**src/rtl/dmem_bus.sv**
```systemverilog
// Data-side bus for the single-cycle core: word RAM, byte TX FIFO and optional timer MMIO.
// Define DMEM_BUS_TIMER_EN to build the TIMER/TIMER_CMP registers and timer_irq.
module dmem_bus #(
  parameter int          RAM_WORDS  = 64,
  parameter int          FIFO_DEPTH = 8,
  parameter logic [15:0] MMIO_HI    = 16'hFFFF
) (
  input  logic        clk,
  input  logic        reset_n,
  input  logic        memwrite,
  input  logic [31:0] aluout,
  input  logic [31:0] writedata,
  output logic [31:0] readdata,
  output logic [7:0]  tx_data,
  output logic        tx_valid,
  input  logic        tx_ready,
  output logic        timer_irq,
  output logic        bus_err
);

  localparam int          AW        = $clog2(RAM_WORDS);
  localparam int          PW        = $clog2(FIFO_DEPTH);
  localparam int          CW        = PW + 1;
  localparam logic [32:0] RAM_BYTES = 33'(RAM_WORDS) * 33'd4;

  // address decode
  logic          aligned;
  logic          ram_hit;
  logic          mmio_page;
  logic [1:0]    mmio_off;
  logic          sel_txd;
  logic          sel_status;
  logic          sel_timer;
  logic          sel_cmp;
  logic          legal;
  logic [AW-1:0] ram_idx;

  assign aligned    = (aluout[1:0] == 2'b00);
  assign ram_hit    = aligned && ({1'b0, aluout} < RAM_BYTES);
  assign mmio_page  = aligned && (aluout[31:16] == MMIO_HI) && (aluout[15:4] == 12'd0);
  assign mmio_off   = aluout[3:2];
  assign sel_txd    = mmio_page && (mmio_off == 2'd0);
  assign sel_status = mmio_page && (mmio_off == 2'd1);
  assign legal      = ram_hit || sel_txd || sel_status || sel_timer || sel_cmp;
  assign ram_idx    = aluout[AW+1:2];

  // data RAM: asynchronous read, write on the edge, contents never reset
  logic [31:0] mem [RAM_WORDS];

  always_ff @(posedge clk) begin
    if (memwrite && ram_hit) mem[ram_idx] <= writedata;
  end

  // TX FIFO control
  logic [PW-1:0] rd_ptr;
  logic [PW-1:0] wr_ptr;
  logic [CW-1:0] count;
  logic          ovf;
  logic          full;
  logic          empty;
  logic          push;
  logic          pop;
  logic          push_ok;
  logic [7:0]    fifo_buf [FIFO_DEPTH];

  assign full     = (count == CW'(FIFO_DEPTH));
  assign empty    = (count == '0);
  assign tx_valid = !empty;
  assign tx_data  = fifo_buf[rd_ptr];
  assign pop      = tx_valid && tx_ready;
  assign push     = memwrite && sel_txd;
  // a pop in the same cycle frees the slot, so a push on full is still taken
  assign push_ok  = push && (!full || pop);

  always_ff @(posedge clk or negedge reset_n) begin
    if (!reset_n) begin
      rd_ptr <= '0;
      wr_ptr <= '0;
      count  <= '0;
      ovf    <= 1'b0;
    end else begin
      if (pop)     rd_ptr <= rd_ptr + PW'(1);
      if (push_ok) wr_ptr <= wr_ptr + PW'(1);
      case ({push_ok, pop})
        2'b10:   count <= count + CW'(1);
        2'b01:   count <= count - CW'(1);
        default: count <= count;
      endcase
      if (push && !push_ok)                           ovf <= 1'b1;
      else if (memwrite && sel_status && writedata[2]) ovf <= 1'b0;
    end
  end

  always_ff @(posedge clk) begin
    if (push_ok) fifo_buf[wr_ptr] <= writedata[7:0];
  end

  // timer and compare
  logic [31:0] timer_rd;
  logic [31:0] cmp_rd;

`ifdef DMEM_BUS_TIMER_EN
  logic [31:0] timer_q;
  logic [31:0] cmp_q;
  logic        irq_q;
  logic        wr_timer;
  logic        wr_cmp;

  assign sel_timer = mmio_page && (mmio_off == 2'd2);
  assign sel_cmp   = mmio_page && (mmio_off == 2'd3);
  assign wr_timer  = memwrite && sel_timer;
  assign wr_cmp    = memwrite && sel_cmp;

  always_ff @(posedge clk or negedge reset_n) begin
    if (!reset_n) begin
      timer_q <= '0;
      cmp_q   <= '1;
      irq_q   <= 1'b0;
    end else begin
      timer_q <= wr_timer ? writedata : timer_q + 32'd1;
      if (wr_cmp) cmp_q <= writedata;
      // a match in the same cycle as a CMP write keeps the flag set
      if (timer_q == cmp_q) irq_q <= 1'b1;
      else if (wr_cmp)      irq_q <= 1'b0;
    end
  end

  assign timer_rd  = timer_q;
  assign cmp_rd    = cmp_q;
  assign timer_irq = irq_q;
`else
  assign sel_timer = 1'b0;
  assign sel_cmp   = 1'b0;
  assign timer_rd  = '0;
  assign cmp_rd    = '0;
  assign timer_irq = 1'b0;
`endif

  // load data mux
  always_comb begin
    readdata = '0;
    if (ram_hit)         readdata = mem[ram_idx];
    else if (sel_status) readdata = {20'd0, 8'(count), 1'b0, ovf, full, empty};
    else if (sel_timer)  readdata = timer_rd;
    else if (sel_cmp)    readdata = cmp_rd;
  end

  // illegal-store error pulse, one cycle after the access
  logic bus_err_p1;

  always_ff @(posedge clk or negedge reset_n) begin
    if (!reset_n) bus_err_p1 <= 1'b0;
    else          bus_err_p1 <= memwrite && !legal;
  end

  assign bus_err = bus_err_p1;

endmodule
```
**config.mk**
```make
export PLATFORM = asap7
export DESIGN_NAME = dmem_bus
export DESIGN_NICKNAME = d
export VERILOG_FILES = /design/src/rtl/dmem_bus.sv
export SDC_FILE = /design/constraint.sdc
export NUM_CORES = 2
export LEC_CHECK = 0
export ABC_AREA = 1
export BUFFER_PORTS_ARGS = -buffer_cell BUFx2_ASAP7_75t_R
export CAP_MARGIN = 10
export CORE_MARGIN = 0.75
export CORE_UTILIZATION = 50
export CORNER = BC
export DETAILED_ROUTE_END_ITERATION = 8
export GPL_TIMING_DRIVEN = 1
export PLACE_DENSITY_LB_ADDON = 0.3
export SKIP_CTS_REPAIR_TIMING = 1
export SYNTH_ARGS = -nofsm -noshare
export SYNTH_HDL_FRONTEND = slang
export SYNTH_SLANG_ARGS = --single-unit
```
**constraint.sdc**
```tcl
# times in ps, capacitances in fF
create_clock -name clk -period 340 [get_ports clk]
set_clock_uncertainty 5 [all_clocks]
set_input_delay 34 -clock clk [delete_from_list [all_inputs] [get_ports clk]]
set_output_delay 34 -clock clk [all_outputs]
set_load 1 [all_outputs]
```
### Word-level counts from Yosys, hierarchy flattened

Memories as Yosys holds them, arrays and structs flattened.
Cells that the tools add are included.

| cells by class | value |
|---|---|
| magnitude comparators | 1 |
| multiplexer cells | 9 |
| $add $sub $neg | 4 |
| reduce and logical (&&, ||, !) cells | 26 |
| equality and inequality tests | 5 |

Operators by type and width:

| kind | number |
|---|---|
| 32-bit by 9-bit < comparator with 1-bit output, second input constant | 1 |
| 32-bit two-way mux | 1 |
| 16-bit equality test, second input constant | 1 |
| 1-bit logical AND | 13 |
| 12-bit logical NOT | 1 |
| 8-bit two-way mux | 1 |
| 4-bit case mux with 2 select lines | 1 |
| 3-bit by 1-bit adder with 3-bit output, second input constant | 2 |
| 1-bit two-way mux | 6 |
| 4-bit by 1-bit adder with 4-bit output, second input constant | 1 |
| 2-bit by 1-bit equality test with 1-bit output, second input constant | 2 |
| 4-bit equality test, second input constant | 1 |
| 1-bit logical NOT | 4 |
| 2-bit logical NOT | 2 |
| 4-bit logical NOT | 1 |
| 2-bit nonzero test | 2 |
| 4-bit by 1-bit subtractor with 4-bit output, second input constant | 1 |
| 1-bit logical OR | 3 |
| 2-bit equality test, second input constant | 1 |

| storage, ports and cells | value |
|---|---|
| output and inout port bits | 43 |
| logic and storage cells | 52 |
| RAM bits | 2112 |
| input bits | 68 |
| register bits | 12 |
| memories | 2 |

Memory list:

| memory | words | width | rd ports | clocked after Yosys merged registers in | wr ports | line | RTL |
|---|---|---|---|---|---|---|---|
| mem | 64 | 32 | 1 | 0 | 1 | 48 | `logic [31:0] mem [RAM_WORDS];` |
| fifo_buf | 8 | 8 | 1 | 0 | 1 | 64 | `logic [7:0] fifo_buf [FIFO_DEPTH];` |

### Longest topological paths before layout

| depth | value |
|---|---|
| word-level depth | 9 |
| gate-level depth with buffers | 12 |
| gate-level depth less buffers | 11 |

### Worst setup path after synthesis

No wires, ideal clock.

| timing path | value |
|---|---|
| path kind | input-to-output |
| from | input port aluout[4] |
| to | output port readdata[2] |
| data required time | 301.0 ps |
| data arrival time | 227.3 ps |
| slack | 73.7 ps |
| cell stages on the path | 11 |
| path buffers | 4 |
| path through | BUFx2 -> INVx1 -> BUFx2 -> BUFx2 -> BUFx2 -> OAI21x1 -> AOI21x1 -> OAI21x1 -> NAND2x1 -> OAI21x1 -> NAND2x1 |

| on the way | value |
|---|---|
| cells in the longest elaborated chain, start to end | 5 |
| elaborated cells on any way between the ends | 8 |
| classes of those cells | order compare (1); mux (2); reduce/logical (4); memory (1) |

RTL lines:

| what | line | RTL |
|---|---|---|
| from (decl) | 11 | `input logic [31:0] aluout,` |
| branches (longest 4 deep; another with 32-bit by 9-bit < comparator with 1-bit output) | -- |  |
| 32-bit two-way mux (*) | 142 | `if (ram_hit) readdata = mem[ram_idx];` |
| to (decl) | 13 | `output logic [31:0] readdata,` |

Every way passes the cells marked *.

### Final worst setup path

| timing path | value |
|---|---|
| from | input port aluout[2] |
| to | output port readdata[28] |

| on the way | value |
|---|---|
| cells in the longest elaborated chain, start to end | 3 |
| elaborated cells on any way between the ends | 4 |
| classes of those cells | order compare (1); mux (1); reduce/logical (1); memory (1) |

RTL lines:

| what | line | RTL |
|---|---|---|
| 32-bit by 9-bit < comparator with 1-bit output | 39 | `assign ram_hit = aligned && ({1'b0, aluout} < RAM_BYTES);` |
| 1-bit logical AND | 39 |  |
| 32-bit two-way mux (*) | 142 |  |

Mark *: on every way between the ends. The rest lies on a longest branch, timed or not.

==> impl_metrics.ini <==
[place]
portBuffers = 109
gp_congestion = 0.606
dp_slack_ps = 16.0
place_hpwl_mm = 33.5

[detailed_routing]
drc_errors = 0
drt-initial-drc-count = 2100
via_count = 126000
post_drt_wl_per_cell_um = 3.27
antenna_left = 0
drt-total-wl_mm = 49.3
vias_per_cell = 8.34
first_pass_iters = 5

[critical_path]
path_depth = 11
critical_path.cell_chain = BUFx8 > BUFx6f > BUFx4f > NAND2x1 > AO21x1 > AOI21x1 > OAI21x1 > AO21x1 > AND2x2 > AOI21x1 > BUFx2
cp-start-kind = input port
cp_num_buf_inv = 4
critical_path_class = input port to output pin
worstReg2RegStart = count[2]
slowest_delay_ps = 44
worstRegToRegCells = 9
cp_max_fo = 32
rr_endpoint = fifo_buf[0][4]
required_ps = 301
cp.arrival_ps = 301
cp-end-kind = output pin
cp_top_family = buffers and inverters
critPathSlowestCell = BUFx4f
rrSetupSlack_ps = 70

[pwr]
total_power_mw = 20.3
power_density_nw_per_um2 = 11100
p_leak_nw = 1210
ir_drop_v = 0.00685

[floorplanning]
die-area_um2 = 3640
die_h_um = 60.3
num_rows = 217
initial_core_util_pct = 50.3
core_area_um2 = 3450
die_x_um = 60.3
io_pins = 111

[timing]
final_max_slew_viol_count = 0
min_period_ps = 340
relSlewSlack_pct = 22.7
setup_viol = 0
rsz0062_at_grt = no
fmax_mhz = 2940
finalCritPeriodShare_pct = 100
hold_viol_final = 0
worstMarginPinSlew_ps = 247
fin_ws_ps = 0.101

[synth]
synth_warnings = 1
yosysMostFrequentCell = NAND2x1
ys_seq_area_share_pct = 35.8
syn_area_per_cell_um2 = 0.120
synthDistinctLibCells = 44
synthFlopType = DFFHQNx1
synth_area_um2 = 1730
netlist_instances = 14400
yosysTopAreaCell = DFFHQNx1
ys_ff_latch = 2124
async_flop_share_pct = 0.565
synthTopCellsByArea = DFFHQNx1 36%, OAI21x1 16%, NAND2x1 12%, AO21x1 6.4%, AOI21x1 5.8%
ys_top_cells_by_count = 2407 x NAND2x1, 2399 x OAI21x1, 2198 x INVx1
synth_top_cell_area_share_pct = 35.6

[global_routing]
grt_max_degree = 66
grt_use_total_pct = 15.6
grt_pass1_wl_mm = 68.7
first_global_vias = 103000
grt_remaining_overflow = 0

[clock_network]
htreeDepth = 3
cts.sinks = 2124
path_clk_slew_ps = 14
cts_buffers = 117
clock-root-buffer = BUFx16f
cts_tree = built
clk_path_buf_depth = 4
clock_latency_ps = 102

[layout]
fill_cells = 17900
drive_gt1_share_pct = 12.6
layout.nets = 14400
antenna_cells = 0
syn2layout_area_growth_pct = 5.93

[worst_hold_path]
hold_end = mem[5][4]
hold_path_class = input port to flop
hold_depth = 6
min_from = writedata[4]

[status]
status = finished clean

[flow_run]
drv_cap = 0
-- layout by cell type (no fill, tap or decap), types with 322 or more instances in the layout --
master    count
NOR2x1      701
AO21x1     1259
OAI21x1    2399
DFFHQNx1   2112
OA21x2      328
BUFx6f      322
NOR3x1      481
BUFx3       519
INVx1      2180
AOI21x1     862
NAND2x1    2394
-- area by class of cell --
type                       instances  area (um2)  area share, %
sequential                      2124         620           33.8
tap                              653        19.0           1.04
multi-input combinational       8748         917           50.0
clock inverter                    35        3.88          0.211
inverter                        2204        97.2           5.30
tie                               13       0.569         0.0310
timing repair buffer            1112         113           6.15
clock buffer                     178        62.8           3.42
-- state kept, by name (all words and copies together) (netlist names) --
name,cells
mem,2048
fifo_buf,64
rd_ptr,3
ovf,1
count,4
wr_ptr,3
bus_err,1
-- routing by layer --
metal,global-route usage (%),vias up,routed length [um]
M1,-,45400,-
M2,37.3,70700,17300
M3,31.7,8879,23600
M4,4.95,645,7270
M5,2.28,8,1080
M6,0,2,8
M7,0,-,0
-- worst max path at each step --
stage,start,end,slack [ps]
global route,mem[32][15],readdata[15],0.005
global placement,aluout[3],mem[53][12],5
detailed placement,aluout[2],readdata[28],16
finish,aluout[2],readdata[28],0.1
floorplan,aluout[4],readdata[2],74
CTS,rd_ptr[0],tx_data[1],-13
-- power breakdown --
| part | leakage [nW] | internal, mW | total [mW] | switching, mW |
|---|---|---|---|---|
| Combinational | 794 | 0.487 | 1.72 | 1.24 |
| Clock | 66.7 | 5.58 | 9.23 | 3.65 |
| Sequential | 350 | 9.38 | 9.38 | 0.0000920 |
| Total | 1210 | 15.4 | 20.3 | 4.89 |
-- tightest hold or removal path, delay by kind of cell --
| kind | cells | cell delay (ps) |
|---|---|---|
| AOI/OAI and AO/OA | 1 | 10 |
| buffers and inverters | 5 | 69 |
-- through the flow --
stage	hold WS (ps)	instances	util (%)	instance area, um2	setup TNS (ps)
finish	0.988	15100	53.2	1830	0
detailed placement	33.2	14700	50.9	1760	0
global route	-3.10	15100	53.2	1830	0
floorplan	12.1	14400	-	1730	0
CTS	-91.0	14900	52.9	1820	-118
global placement	33.3	14700	50.9	1760	0
-- cell families (layout without fill, tap and decap cells) --
| kind of cell | Yosys count | after routing | share of synthesized area (%) |
|---|---|---|---|
| flip-flops | 2124 | 2124 | 35.8 |
| other | 2 | 13 | 0.00505 |
| adder cells (fa/ha/maj) | 1 | 1 | 0.0118 |
| buffers and inverters | 3539 | 3529 | 11.3 |
| AND/OR/NAND/NOR | 3746 | 3746 | 21.1 |
| XOR/XNOR | 9 | 9 | 0.0834 |
| AO/OA/AOI/OAI | 4992 | 4992 | 31.6 |
(Power assumes the default switching activity.)
